===== src/rtl/mips_pkg.sv =====
// Shared MIPS pipeline definitions: NOP encoding and fetch-queue entry layout.
// Entry layout: [63:32] PCNext, [31:0] instruction.
package mips_pkg;

    localparam logic [31:0] MIPS_NOP   = 32'h00000000;
    localparam int          FQ_ENTRY_W = 64;

    function automatic logic [FQ_ENTRY_W-1:0] fq_pack(
        input logic [31:0] pc_next,
        input logic [31:0] instr
    );
        return {pc_next, instr};
    endfunction

endpackage


===== src/rtl/fq_storage.sv =====
// Fetch-queue entry array: DEPTH x FQ_ENTRY_W, no reset.
// Ports: clk, i_we/i_waddr/i_wdata sync write; i_raddr -> o_rdata async read.
module fq_storage
    import mips_pkg::*;
#(
    parameter int DEPTH = 4,
    parameter int AW    = $clog2(DEPTH)
) (
    input  logic                  clk,
    input  logic                  i_we,
    input  logic [AW-1:0]         i_waddr,
    input  logic [FQ_ENTRY_W-1:0] i_wdata,
    input  logic [AW-1:0]         i_raddr,
    output logic [FQ_ENTRY_W-1:0] o_rdata
);

    logic [FQ_ENTRY_W-1:0] r_mem [DEPTH];

    always_ff @(posedge clk) begin
        if (i_we) begin
            r_mem[i_waddr] <= i_wdata;
        end
    end

    assign o_rdata = r_mem[i_raddr];

endmodule


===== src/rtl/if_fetch_queue.sv =====
// IF->ID decoupling queue: in-order {PCNext, instr} FIFO with flush.
// Ports: clk/nrst, i_IF_* in + o_IF_ctrl_Stall, o_ID_* out + i_ID_ctrl_Ready,
//        i_Q_ctrl_Flush, o_Q_data_Count occupancy.
module if_fetch_queue
    import mips_pkg::*;
#(
    parameter int  DEPTH = 4,
    localparam int AW    = $clog2(DEPTH)
) (
    input  logic        clk,
    input  logic        nrst,
    input  logic        i_IF_ctrl_Valid,
    input  logic [31:0] i_IF_data_PCNext,
    input  logic [31:0] i_IF_data_instruction,
    output logic        o_IF_ctrl_Stall,
    input  logic        i_ID_ctrl_Ready,
    output logic        o_ID_ctrl_Valid,
    output logic [31:0] o_ID_data_PCNext,
    output logic [31:0] o_ID_data_instruction,
    input  logic        i_Q_ctrl_Flush,
    output logic [AW:0] o_Q_data_Count
);

    localparam logic [AW:0] FULL_CNT = (AW+1)'(DEPTH);
    localparam logic [AW:0] ONE_CNT  = (AW+1)'(1);

    logic [AW-1:0]         r_wr_ptr;
    logic [AW-1:0]         r_rd_ptr;
    logic [AW:0]           r_count;

    logic                  w_full;
    logic                  w_empty;
    logic                  w_push;
    logic                  w_pop;
    logic [FQ_ENTRY_W-1:0] w_rdata;

    // Stall depends only on registered count, so a pop in the full
    // cycle does not open a same-cycle push slot.
    assign w_full  = (r_count == FULL_CNT);
    assign w_empty = (r_count == '0);
    assign w_push  = i_IF_ctrl_Valid & ~w_full & ~i_Q_ctrl_Flush;
    assign w_pop   = ~w_empty & i_ID_ctrl_Ready & ~i_Q_ctrl_Flush;

    fq_storage #(
        .DEPTH (DEPTH),
        .AW    (AW)
    ) u_storage (
        .clk     (clk),
        .i_we    (w_push),
        .i_waddr (r_wr_ptr),
        .i_wdata (fq_pack(i_IF_data_PCNext, i_IF_data_instruction)),
        .i_raddr (r_rd_ptr),
        .o_rdata (w_rdata)
    );

    always_ff @(posedge clk or negedge nrst) begin
        if (!nrst) begin
            r_wr_ptr <= '0;
            r_rd_ptr <= '0;
            r_count  <= '0;
        end else if (i_Q_ctrl_Flush) begin
            r_wr_ptr <= '0;
            r_rd_ptr <= '0;
            r_count  <= '0;
        end else begin
            if (w_push) begin
                r_wr_ptr <= r_wr_ptr + 1'b1;
            end
            if (w_pop) begin
                r_rd_ptr <= r_rd_ptr + 1'b1;
            end
            unique case ({w_push, w_pop})
                2'b10:   r_count <= r_count + ONE_CNT;
                2'b01:   r_count <= r_count - ONE_CNT;
                default: r_count <= r_count;
            endcase
        end
    end

    assign o_IF_ctrl_Stall       = w_full;
    assign o_ID_ctrl_Valid       = ~w_empty;
    assign o_ID_data_PCNext      = w_empty ? MIPS_NOP : w_rdata[63:32];
    assign o_ID_data_instruction = w_empty ? MIPS_NOP : w_rdata[31:0];
    assign o_Q_data_Count        = r_count;

endmodule


===== config.mk =====
export PLATFORM = asap7
export DESIGN_NAME = if_fetch_queue
export DESIGN_NICKNAME = d
export VERILOG_FILES = /design/src/rtl/mips_pkg.sv /design/src/rtl/fq_storage.sv /design/src/rtl/if_fetch_queue.sv
export SDC_FILE = /design/constraint.sdc
export NUM_CORES = 1
export LEC_CHECK = 0
export BUFFER_PORTS_ARGS = -buffer_cell BUFx2_ASAP7_75t_R
export CAP_MARGIN = 20
export CORE_AREA = 1 1 18.9 19.1
export CORNER = TC
export CTS_CLUSTER_DIAMETER = 20
export DETAILED_ROUTE_END_ITERATION = 6
export DIE_AREA = 0 0 19.9 20.1
export PLACE_DENSITY = 0.82
export SLEW_MARGIN = 5
export SYNTH_ARGS = -nofsm -noshare
export SYNTH_HDL_FRONTEND = slang
export SYNTH_HIERARCHICAL = 1
export SYNTH_MINIMUM_KEEP_SIZE = 0
export SYNTH_SLANG_ARGS = --single-unit
export TNS_END_PERCENT = 10

===== constraint.sdc =====
# times in ps, capacitances in fF
create_clock -name clk -period 320 [get_ports clk]
set_input_delay 16 -clock clk [delete_from_list [all_inputs] [get_ports clk]]
set_output_delay 16 -clock clk [all_outputs]
set_load 5 [all_outputs]

==> implementation parameters, run 1 <==
Parameter                              Value

Run status
  Run status ... finished with violations
  Violations in the final reports ... setup timing

Pwr
  Areal power density over the cells ... 15,900 mW/mm^2
  Static Leakage ... 219 nW
  Final Power ... 3.63 mW
  Worst vdd ir ... 0.00474 V

Placement
  Placement Cell Area ... 195 um^2
  Half-perimeter wire length of the detailed placement result ... 2230 um
  Input/output buffers ... 137
  Final weighted congestion in routability-driven placement ... 0.548
  Number of placed instances with taps included ... 1,709
  Post-placement worst setup slack ... 19.5 ps

Global route
  Grt total ovfl ... 0
  Via count of the first global-routing pass ... 14,370
  GRT Resource Usage Total ... 13.2%
  First-pass GRT wire length ... 7010 um
  Largest net degree at the start of global routing ... 73

STA
  Transition time at the pin with the least slew margin ... 149 ps
  Final period utilization ... 117%
  Worst Setup Slack, final ... -54.9 ps
  Hold Vio Cnt, Final ... 0
  Worst hold slack across all endpoints ... 2.52 ps
  Clock Skew ... 8.96 ps
  Unrepaired setup endpoints after global routing ... true
  Max-slew violation total from the final report ... 0
  Highest Clock Rate ... 2670 MHz
  Final critical path time including I/O delays and setup ... 375 ps
  Total negative slack for setup checks ... -3273 ps
  Setup violators final ... 78
  Slew HR ... 53.5%

Floorplanning
  Initial standard-cell utilization of the core ... 59.6%
  Die width ... 19.9 um
  Full die area ... 400 um^2
  I/O pin count ... 138
  Core area ... 319 um^2
  Die Y-Extent ... 20.1 um
  Number of core rows ... 66

Detailed routing
  Count of unresolved DRC violations after routing ... 0
  Average wire per cell in the routed design ... 2.16 um
  Number of optimization iterations in the first detailed-route pass ... 4
  Wl on M2 ... 1560 um
  M4 WL post-DR ... 578 um
  M3 wire length ... 2180 um
  Total wirelength of the detailed-routed design ... 4460 um
  Number of vias per cell ... 7.42
  Antenna-violating nets left ... 0
  DRT iter0 DRCs ... 437
  Via count ... 15,302

Worst setup path
  Crit-path max FO ... 12
  Worst path cell trace ... BUFx6f -> INVx8 -> BUFx16f -> NAND2x1 -> OA211x2 -> AO21x2 -> AND2x2 -> BUFx6f
  Signal arrival time at the worst endpoint ... 359 ps
  Number of buffers and inverters on the critical path ... 4
  Endpoint type of the worst setup path ... output pin
  Crit start category ... flop
  Class of the most critical setup path ... flop to output pin
  CP delay by family, top ... buffers and inverters
  Slowest Stage Delay on Critical Path ... 61 ps
  Crit-path most repeated cell ... BUFx6f_ASAP7_75t_R
  Data required time at the worst endpoint ... 304 ps
  Critical Path Slowest Stage Cell ... DFFASRHQNx1_ASAP7_75t_R

Layout
  Area growth from synthesis to layout ... 20.7%
  Antenna Diode Count ... 0
  Post-layout nets ... 1,978
  Finished layout cell area ... 229 um^2
  Share of cells above drive strength 1 ... 47.1%
  Leading cell types in the layout, fill and taps excluded ... 388 x BUFx2_ASAP7_75t_R, 256 x DFFHQNx1_ASAP7_75t_R, 199 x INVx1_ASAP7_75t_R
  Filler cell count ... 1,488
  Final std cells w/o fill ... 2,062
  Utilization after layout ... 71.9%
  Leading cell type in the layout, fill and taps excluded ... BUFx2_ASAP7_75t_R

Hold path
  Kind of path behind the tightest hold check ... input pin to flop

Synthesis
  Mean area per synthesized cell ... 0.123 um^2
  Netlist area before placement ... 190 um^2
  Instance count of the mapped netlist ... 1,542
  Count of unique library cells instantiated by Yosys ... 29
  Seq/Total Area, Yosys ... 40.7%
  Yosys warnings ... 33
  Flip-flop and latch count after synthesis ... 263

Clock network
  Clock tree from TritonCTS ... done
  Clock Pin Slew Worst Setup and Hold Paths ... 16 ps
  Root Buffer ... BUFx4_ASAP7_75t_R
  TritonCTS Buffers ... 30
  CTS H-tree lvls ... 1
  Clk buf depth ... 3
  Clock latency of the later-clocked register in the worst-skew pair ... 104 ps
  Number of clock sinks ... 263

Run
  Count of maximum capacitance violations ... 0
==> final timing paths <==
kind	slack, ps	start	depth (start not counted)	end
max in group asynchronous	290	nrst	7	r_wr_ptr[0]$_DFFE_PN0P_
min	3	i_IF_data_instruction[11]	6	u_storage/r_mem[2][11]$_DFFE_PP_
max	-55	r_rd_ptr[1]$_DFFE_PN0P_	8	o_ID_data_PCNext[23]
min reg2reg	67	u_storage/r_mem[1][58]$_DFFE_PP_	2	u_storage/r_mem[1][58]$_DFFE_PP_
max reg2reg	-16	o_Q_data_Count[1]$_DFFE_PN0P_	8	u_storage/r_mem[3][0]$_DFFE_PP_
min in group asynchronous	8	nrst	7	o_Q_data_Count[2]$_DFFE_PN0P_
==> sequential cells by signal, indices dropped and copies added (netlist names) <==
name             cells
r_rd_ptr             2
u_storage/r_mem    256
o_Q_data_Count       3
r_wr_ptr             2
==> synthesized netlist by cell type <==
cell / number / area, um^2
TIEHIx1_ASAP7_75t_R: 1 / 0.0437
XNOR2x1_ASAP7_75t_R: 1 / 0.175
BUFx2_ASAP7_75t_R: 86 / 6.27
BUFx4f_ASAP7_75t_R: 3 / 0.350
AOI21x1_ASAP7_75t_R: 2 / 0.233
DFFASRHQNx1_ASAP7_75t_R: 7 / 2.65
NAND2x1_ASAP7_75t_R: 131 / 11.5
AND2x4_ASAP7_75t_R: 2 / 0.292
INVx1_ASAP7_75t_R: 206 / 9.01
AO32x1_ASAP7_75t_R: 1 / 0.117
OR3x1_ASAP7_75t_R: 69 / 6.04
NAND3x2_ASAP7_75t_R: 1 / 0.292
OA21x2_ASAP7_75t_R: 194 / 19.8
AOI22x1_ASAP7_75t_R: 1 / 0.146
AO21x1_ASAP7_75t_R: 147 / 12.9
AND3x1_ASAP7_75t_R: 5 / 0.437
NOR2x1_ASAP7_75t_R: 67 / 5.86
OA211x2_ASAP7_75t_R: 64 / 7.46
OR4x1_ASAP7_75t_R: 64 / 6.53
AND2x2_ASAP7_75t_R: 66 / 5.77
NOR3x1_ASAP7_75t_R: 1 / 0.160
DFFHQNx1_ASAP7_75t_R: 256 / 74.6
XNOR2x2_ASAP7_75t_R: 3 / 0.481
BUFx12f_ASAP7_75t_R: 12 / 3.15
AO21x2_ASAP7_75t_R: 46 / 4.69
BUFx6f_ASAP7_75t_R: 11 / 1.60
AND4x1_ASAP7_75t_R: 64 / 6.53
BUFx3_ASAP7_75t_R: 30 / 2.62
NAND2x2_ASAP7_75t_R: 1 / 0.146
==> tightest hold or removal path: stages <==
cell                delay, ps
BUFx2_ASAP7_75t_R          15
BUFx2_ASAP7_75t_R          17
BUFx2_ASAP7_75t_R          17
BUFx2_ASAP7_75t_R          20
AND4x1_ASAP7_75t_R         18
AO21x1_ASAP7_75t_R         17
==> cell type report <==
cell class	count	area [um^2]	share of cell area (%)
Sequential cell	263	77.3	33.7
Clock buffer	53	7.68	3.35
Tap cell	132	3.85	1.68
Tie cell	7	0.306	0.134
Timing Repair Buffer	468	40.8	17.8
Timing Repair inverter	3	0.321	0.140
Inverter	206	9.23	4.03
Multi-Input combinational cell	930	89.6	39.1
==> power by group <==
| group | switching (mW) | internal, mW |
|---|---|---|
| Combinational | 0.508 | 0.647 |
| Clock | 0.343 | 0.439 |
| Sequential | 0.175 | 1.52 |
| Total | 1.03 | 2.61 |
==> layer usage <==
metal / global-route usage [%] / share of wire (%)
M7: 0 / 0
M6: 0 / 0
M5: 2.73 / 3.1
M4: 2.57 / 13
M3: 27.9 / 49
M2: 30.9 / 35
==> kinds of logic (layout without fill, tap and decap cells) <==
family / after synthesis / count (layout) / synth area share (%)
other: 1 / 7 / 0.0230
buffers and inverters: 348 / 730 / 12.1
DFF: 263 / 263 / 40.7
AOI/OAI and AO/OA: 455 / 455 / 23.9
xor gates and xnor gates: 4 / 4 / 0.346
and+or+nand+nor: 471 / 471 / 22.9
==> repair_timing <==
action | in CTS | in global routing
gates cloned | 15 | 0
hold buffers | 275 | 6
setup buffers | 4 | 0
gates resized for setup | 123 | 5
setup endpoints to repair | 65 | 99
hold endpoints to repair | 270 | 6
pin swaps | 1 | 0
(Power assumes the default switching activity.)
==> inputs of run 2 (changes only) <==
--- a/config.mk
+++ b/config.mk
@@ -21,2 +21 @@
 export SYNTH_SLANG_ARGS = --single-unit
-export TNS_END_PERCENT = 10
==> constraint.sdc (replaced) <==
# times in ps, capacitances in fF
create_clock -name clk -period 390 [get_ports clk]
set_input_delay 0 -clock clk [delete_from_list [all_inputs] [get_ports clk]]
set_output_delay 0 -clock clk [all_outputs]
set_load 5 [all_outputs]
==> implementation parameters, run 2 (synthesis results as in run 1) <==
Parameter                              Value

STA
  Total negative slack for setup checks ... -434 ps (+2838 ps)
  Clock Skew ... 7.66 ps (-1.29 ps)
  Highest Clock Rate ... 2390 MHz
  Final period utilization ... 107%
  Worst Setup Slack, final ... -28.4 ps (+26.6 ps)
  Hold Vio Cnt, Final ... 0 (unchanged)
  Final critical path time including I/O delays and setup ... 418 ps
  Unrepaired setup endpoints after global routing ... true
  Setup violators final ... 23 (-71%)
  Slew HR ... 3.93% (-50 points)
  Max-slew violation total from the final report ... 0 (unchanged)
  Transition time at the pin with the least slew margin ... 307 ps (+159 ps)

Detailed routing
  Antenna-violating nets left ... 0 (unchanged)
  Wl on M2 ... 1560 um (-0.13%)
  Via count ... 15,352 (+0.33%)
  Total wirelength of the detailed-routed design ... 4320 um (-3.2%)
  Count of unresolved DRC violations after routing ... 0 (unchanged)
  M4 WL post-DR ... 474 um (-18%)
  Number of optimization iterations in the first detailed-route pass ... 4 (unchanged)
  Number of vias per cell ... 7.26 (-2.2%)
  M3 wire length ... 2160 um (-0.73%)
  Average wire per cell in the routed design ... 2.04 um (-5.7%)
  DRT iter0 DRCs ... 383 (-12%)

Clock network
  Number of clock sinks ... 263 (unchanged)
  Root Buffer ... BUFx4_ASAP7_75t_R
  Clock Pin Slew Worst Setup and Hold Paths ... 17 ps (about the same)
  Clock tree from TritonCTS ... done
  Clk buf depth ... 3 (unchanged)
  CTS H-tree lvls ... 1 (unchanged)
  Clock latency of the later-clocked register in the worst-skew pair ... 101 ps (-3 ps)
  TritonCTS Buffers ... 31 (+3.3%)

Worst setup path
  Signal arrival time at the worst endpoint ... 511 ps (+152 ps)
  Data required time at the worst endpoint ... 483 ps (+179 ps)
  Worst-case register-to-register setup slack ... -28 ps (-12 ps)
  Crit-path max FO ... 88 (+76)
  Class of the most critical setup path ... flop to flop
  FF-to-FF Start ... o_Q_data_Count[1]$_DFFE_PN0P_
  Endpoint of the worst-slack reg-to-reg timing path ... u_storage/r_mem[3][5]$_DFFE_PP_
  Worst reg-to-reg path cell count ... 8 (unchanged)
  Endpoint type of the worst setup path ... flop
  Crit start category ... flop

Layout
  Share of cells above drive strength 1 ... 48.6% (+1.5 points)
  Leading cell type in the layout, fill and taps excluded ... BUFx2_ASAP7_75t_R
  Leading cell types in the layout, fill and taps excluded ... 474 x BUFx2_ASAP7_75t_R, 256 x DFFHQNx1_ASAP7_75t_R, 199 x INVx1_ASAP7_75t_R
  Filler cell count ... 1,494 (+0.40%)
  Area growth from synthesis to layout ... 20.7% (about the same)
  Antenna Diode Count ... 0 (unchanged)
  Finished layout cell area ... 229 um^2 (about the same)
  Flip-flop count of the largest register, all copies and words added ... 256 (unchanged)
  Largest register by flop count ... u_storage/r_mem
  Post-layout nets ... 2,031 (+2.7%)
  Final std cells w/o fill ... 2,116 (+2.6%)

Placement
  Input/output buffers ... 137 (unchanged)
  Post-placement worst setup slack ... 69.0 ps (+49.5 ps)
  Number of placed instances with taps included ... 1,707 (-0.12%)
  Half-perimeter wire length of the detailed placement result ... 2270 um (+1.8%)
  Final weighted congestion in routability-driven placement ... 0.538 (-1.9%)
  Placement Cell Area ... 194 um^2 (-0.36%)

Global route
  Largest net degree at the start of global routing ... 115 (+58%)
  Grt total ovfl ... 0 (unchanged)
  Via count of the first global-routing pass ... 14,193 (-1.2%)
  First-pass GRT wire length ... 6820 um (-2.8%)
  GRT Resource Usage Total ... 12.7% (-0.55 points)

Pwr
  Static Leakage ... 211 nW (-3.8%)
  Worst vdd ir ... 0.00380 V (-20%)
  Final Power ... 3.02 mW (-17%)
  Areal power density over the cells ... 13,200 mW/mm^2 (-17%)

Floorplanning
  Core area ... 319 um^2 (unchanged)
  Die Y-Extent ... 20.1 um (unchanged)
  Number of core rows ... 66 (unchanged)
  Full die area ... 400 um^2 (unchanged)
  I/O pin count ... 138 (unchanged)
  Initial standard-cell utilization of the core ... 59.6% (unchanged)
  Die width ... 19.9 um (unchanged)

Run status
  Run status ... finished with violations
  Violations in the final reports ... setup timing

Hold path
  Worst Min Path Start ... i_IF_ctrl_Valid
  Kind of path behind the tightest hold check ... input pin to flop
  Worst Hold Path EP ... o_Q_data_Count[0]$_DFFE_PN0P_
  Hold Crit Depth ... 6 (unchanged)

Run
  Count of maximum capacitance violations ... 0 (unchanged)
[run 2: repair_timing]
item	in CTS	in global routing
hold buffers	343	0
setup buffers	3	7
setup endpoints to repair	61	80
endpoints found under the hold margin	270	0
gates cloned	0	1
resized for setup	10	32
pin swaps	0	1
[run 2: worst max-delay path by stage]
stage	start	endpoint	depth (start not counted)
final	o_Q_data_Count[1]$_DFFE_PN0P_	u_storage/r_mem[3][5]$_DFFE_PP_	8
after global routing	o_Q_data_Count[1]$_DFFE_PN0P_	u_storage/r_mem[3][6]$_DFFE_PP_	8
after CTS	r_rd_ptr[1]$_DFFE_PN0P_	o_ID_data_PCNext[27]	7
after detailed placement	o_Q_data_Count[1]$_DFFE_PN0P_	u_storage/r_mem[0][11]$_DFFE_PP_	7
after global placement	o_Q_data_Count[1]$_DFFE_PN0P_	u_storage/r_mem[0][11]$_DFFE_PP_	7
after floorplan	o_Q_data_Count[1]$_DFFE_PN0P_	u_storage/r_mem[3][43]$_DFFE_PP_	8
[run 2: worst max-delay path, cell delays in order (launching register included)]
cell and delay [ps]:
DFFASRHQNx1_ASAP7_75t_R 70, NAND2x2_ASAP7_75t_R 21, OA21x2_ASAP7_75t_R 32, AND2x4_ASAP7_75t_R 28, AND3x1_ASAP7_75t_R 39, BUFx24_ASAP7_75t_R 36
NOR2x1_ASAP7_75t_R 35, AO21x1_ASAP7_75t_R 30, BUFx2_ASAP7_75t_R 21
[run 2: through the flow]
stage / util, % / hold slack [ps]
2_1_floorplan: - / -21.2
3_3_place_gp: 60.9 / 0.0217
3_5_place_dp: 60.9 / 0.444
4_1_cts: 71.4 / 1.18
5_1_grt: 71.9 / 0.866
6_report: 71.9 / 5.87
[run 2: layer usage]
| metal | share of wire (%) | track usage (%) |
|---|---|---|
| M2 | 36 | 30.3 |
| M3 | 50 | 26.7 |
| M7 | 0 | 0 |
| M5 | 2.8 | 2.48 |
| M4 | 11 | 1.95 |
| M6 | 0 | 0 |
[run 2: where the power goes]
part	switching, mW	leakage, nW	internal [mW]
sequential	0.142	59.3	1.25
combinational	0.427	141	0.548
clock	0.284	10.4	0.372
total	0.853	211	2.17
[run 2: area by class of cell]
cell class / count / area, um^2 / share of cell area, %
clock buffers: 55 / 8.00 / 3.49
inverters: 206 / 9.19 / 4.01
flip-flops and latches: 263 / 77.3 / 33.7
well taps: 132 / 3.85 / 1.68
tie cells: 7 / 0.306 / 0.134
repair buffers: 523 / 40.9 / 17.8
multi-input cells: 930 / 89.6 / 39.1
==> inputs of run 3 (changes only) <==
Settings changed: CORE_AREA 1 1 18.9 19.1 to 1.2 1.2 19.1 19.3, DIE_AREA 0 0 19.9 20.1 to 0 0 20.3 20.5.
==> implementation parameters, run 3 (synthesis results as in run 1) <==
Parameter                              Value

Layout
  Filler cell count ... 1,473 (-1.4%)
  Share of cells above drive strength 1 ... 48.5% (-0.076 points)
  Leading cell type in the layout, fill and taps excluded ... BUFx2_ASAP7_75t_R
  Finished layout cell area ... 228 um^2 (-0.48%)
  Flip-flop count of the largest register, all copies and words added ... 256 (unchanged)
  FF+latch area ... 77.3 um^2 (unchanged)
  Final std cells w/o fill ... 2,115 (-0.047%)
  Area of the multi-input gates ... 89.6 um^2 (about the same)
  Leading cell types in the layout, fill and taps excluded ... 493 x BUFx2_ASAP7_75t_R, 256 x DFFHQNx1_ASAP7_75t_R, 199 x INVx1_ASAP7_75t_R
  Largest register by flop count ... u_storage/r_mem
  Utilization after layout ... 71.8% (-0.13 points)
  Antenna Diode Count ... 0 (unchanged)
  Area growth from synthesis to layout ... 20.1%
  Post-layout nets ... 2,028 (-0.15%)

Floorplanning
  Number of core rows ... 66 (unchanged)
  Die width ... 20.3 um (+2.0%)
  Core area ... 318 um^2 (-0.30%)
  Initial standard-cell utilization of the core ... 59.8% (+0.18 points)
  Full die area ... 416 um^2 (+4.0%)
  Die Y-Extent ... 20.5 um (+2.0%)
  I/O pin count ... 138 (unchanged)

Global route
  First-pass GRT wire length ... 6930 um (+1.6%)
  Largest net degree at the start of global routing ... 92 (-20%)
  GRT Resource Usage Total ... 12.5% (-0.24 points)
  Grt total ovfl ... 0 (unchanged)
  Via count of the first global-routing pass ... 14,276 (+0.58%)

Clock network
  Clock latency of the later-clocked register in the worst-skew pair ... 102 ps (+2 ps)
  Clk buf depth ... 3 (unchanged)
  CTS H-tree lvls ... 1 (unchanged)
  Root Buffer ... BUFx4_ASAP7_75t_R
  Clock Pin Slew Worst Setup and Hold Paths ... 16 ps (about the same)
  Number of clock sinks ... 263 (unchanged)
  TritonCTS Buffers ... 31 (unchanged)
  Clock tree from TritonCTS ... done

Detailed routing
  Count of unresolved DRC violations after routing ... 0 (unchanged)
  Total wirelength of the detailed-routed design ... 4410 um (+2.2%)
  Average wire per cell in the routed design ... 2.09 um (+2.2%)
  Number of optimization iterations in the first detailed-route pass ... 4 (unchanged)
  Highest metal layer with signal wires ... M5
  Antenna-violating nets left ... 0 (unchanged)
  DRT iter0 DRCs ... 289 (-25%)
  Wl on M2 ... 1520 um (-2.3%)
  M3 wire length ... 2210 um (+2.5%)
  M4 WL post-DR ... 524 um (+11%)
  Via count ... 15,398 (+0.30%)
  Number of vias per cell ... 7.28 (+0.35%)

STA
  Worst Setup Slack, final ... 6.03 ps (+34.4 ps)
  Max-slew violation total from the final report ... 0 (unchanged)
  Final critical path time including I/O delays and setup ... 384 ps (-34.4 ps)
  Final period utilization ... 98.5% (-8.8 points)
  Clock Skew ... 8.81 ps (+1.14 ps)
  Worst hold slack across all endpoints ... 6.50 ps (+0.630 ps)
  Total negative slack for setup checks ... 0 ps (+434 ps)
  Unrepaired setup endpoints after global routing ... true
  Transition time at the pin with the least slew margin ... 207 ps (-100 ps)
  Slew HR ... 35.2% (+31 points)
  Hold Vio Cnt, Final ... 0 (unchanged)
  Highest Clock Rate ... 2600 MHz (+9.0%)
  Setup violators final ... 0 (-100%)

Worst setup path
  Signal arrival time at the worst endpoint ... 476 ps (-35 ps)
  Data required time at the worst endpoint ... 482 ps (about the same)
  Critical Path Slowest Stage Cell ... DFFASRHQNx1_ASAP7_75t_R
  Class of the most critical setup path ... flop to flop
  Worst path cell trace ... BUFx6f -> NAND2x2 -> OA21x2 -> AND2x4 -> AND3x1 -> BUFx6f -> NOR2x1 -> AO21x1 -> BUFx2
  Crit start category ... flop
  Slowest Stage Delay on Critical Path ... 60 ps (-10 ps)
  Crit-path max FO ... 68 (-23%)
  Crit-path most repeated cell ... BUFx6f_ASAP7_75t_R
  Endpoint type of the worst setup path ... flop

Run
  Count of maximum capacitance violations ... 0 (unchanged)

Run status
  Run status ... finished clean

Pwr
  Static Leakage ... 207 nW (-1.6%)
  Areal power density over the cells ... 13,300 mW/mm^2 (+0.64%)
  Final Power ... 3.03 mW (+0.16%)
  Worst vdd ir ... 0.00388 V (+2.0%)

Placement
  Final weighted congestion in routability-driven placement ... 0.536 (-0.39%)
  Number of placed instances with taps included ... 1,706 (-0.059%)
  Placement Cell Area ... 194 um^2 (-0.17%)
  Input/output buffers ... 137 (unchanged)
  Post-placement worst setup slack ... 54.5 ps (-14.5 ps)
  Half-perimeter wire length of the detailed placement result ... 2280 um (+0.80%)

Hold path
  Kind of path behind the tightest hold check ... input pin to flop
-- run 3: repair_timing --
item                                   CTS  global route
setup endpoints to repair               45            67
hold buffers                           347             0
resized for setup                        7             9
gates cloned                             0             1
endpoints found under the hold margin  270             0
setup buffers                            1             3
-- run 3: final cells by class --
| cell class | count | share of cell area [%] |
|---|---|---|
| multi-input combinational | 930 | 39.3 |
| timing repair inverter | 1 | 0.0256 |
| clock buffer | 57 | 3.57 |
| tap | 132 | 1.69 |
| inverter | 206 | 4.03 |
| sequential | 263 | 33.9 |
| tie | 7 | 0.134 |
| timing repair buffer | 519 | 17.4 |
-- run 3: layer usage --
layer	track usage [%]	vias up
M7	0	-
M5	2.76	0
M3	26.8	1218
M2	28.5	8050
M6	0	0
M1	-	5977
M4	2.07	153
-- run 3: path summary, 6_finish.rpt --
kind                                                       start                          endpoint  slack, ps  cells after the start
worst max-delay path               o_Q_data_Count[1]$_DFFE_PN0P_  u_storage/r_mem[3][31]$_DFFE_PP_          6                      9
min in group asynchronous                                   nrst           r_rd_ptr[0]$_DFFE_PN0P_         20                      9
max in group asynchronous                                   nrst     o_Q_data_Count[1]$_DFFE_PN0P_        346                      9
worst min-delay path                    i_IF_data_instruction[5]   u_storage/r_mem[2][5]$_DFFE_PP_          7                      7
worst min register to register  u_storage/r_mem[1][10]$_DFFE_PP_  u_storage/r_mem[1][10]$_DFFE_PP_         68                      2
worst max register to register     o_Q_data_Count[1]$_DFFE_PN0P_  u_storage/r_mem[3][31]$_DFFE_PP_          6                      9
-- run 3: worst max-delay path, delay by kind of cell, from the launching register on --
| kind | cells | cell delay [ps] |
|---|---|---|
| simple gates | 4 | 106 |
| buf+inv | 3 | 90 |
| flops | 1 | 60 |
| compound gates | 2 | 58 |
-- run 3: power breakdown --
group          switching [mW]  internal, mW  leakage (nW)  total [mW]
Combinational           0.428         0.543           137       0.970
Clock                   0.283         0.380          10.6       0.663
Sequential              0.144          1.25          59.3        1.39
Total                   0.855          2.17           207        3.03
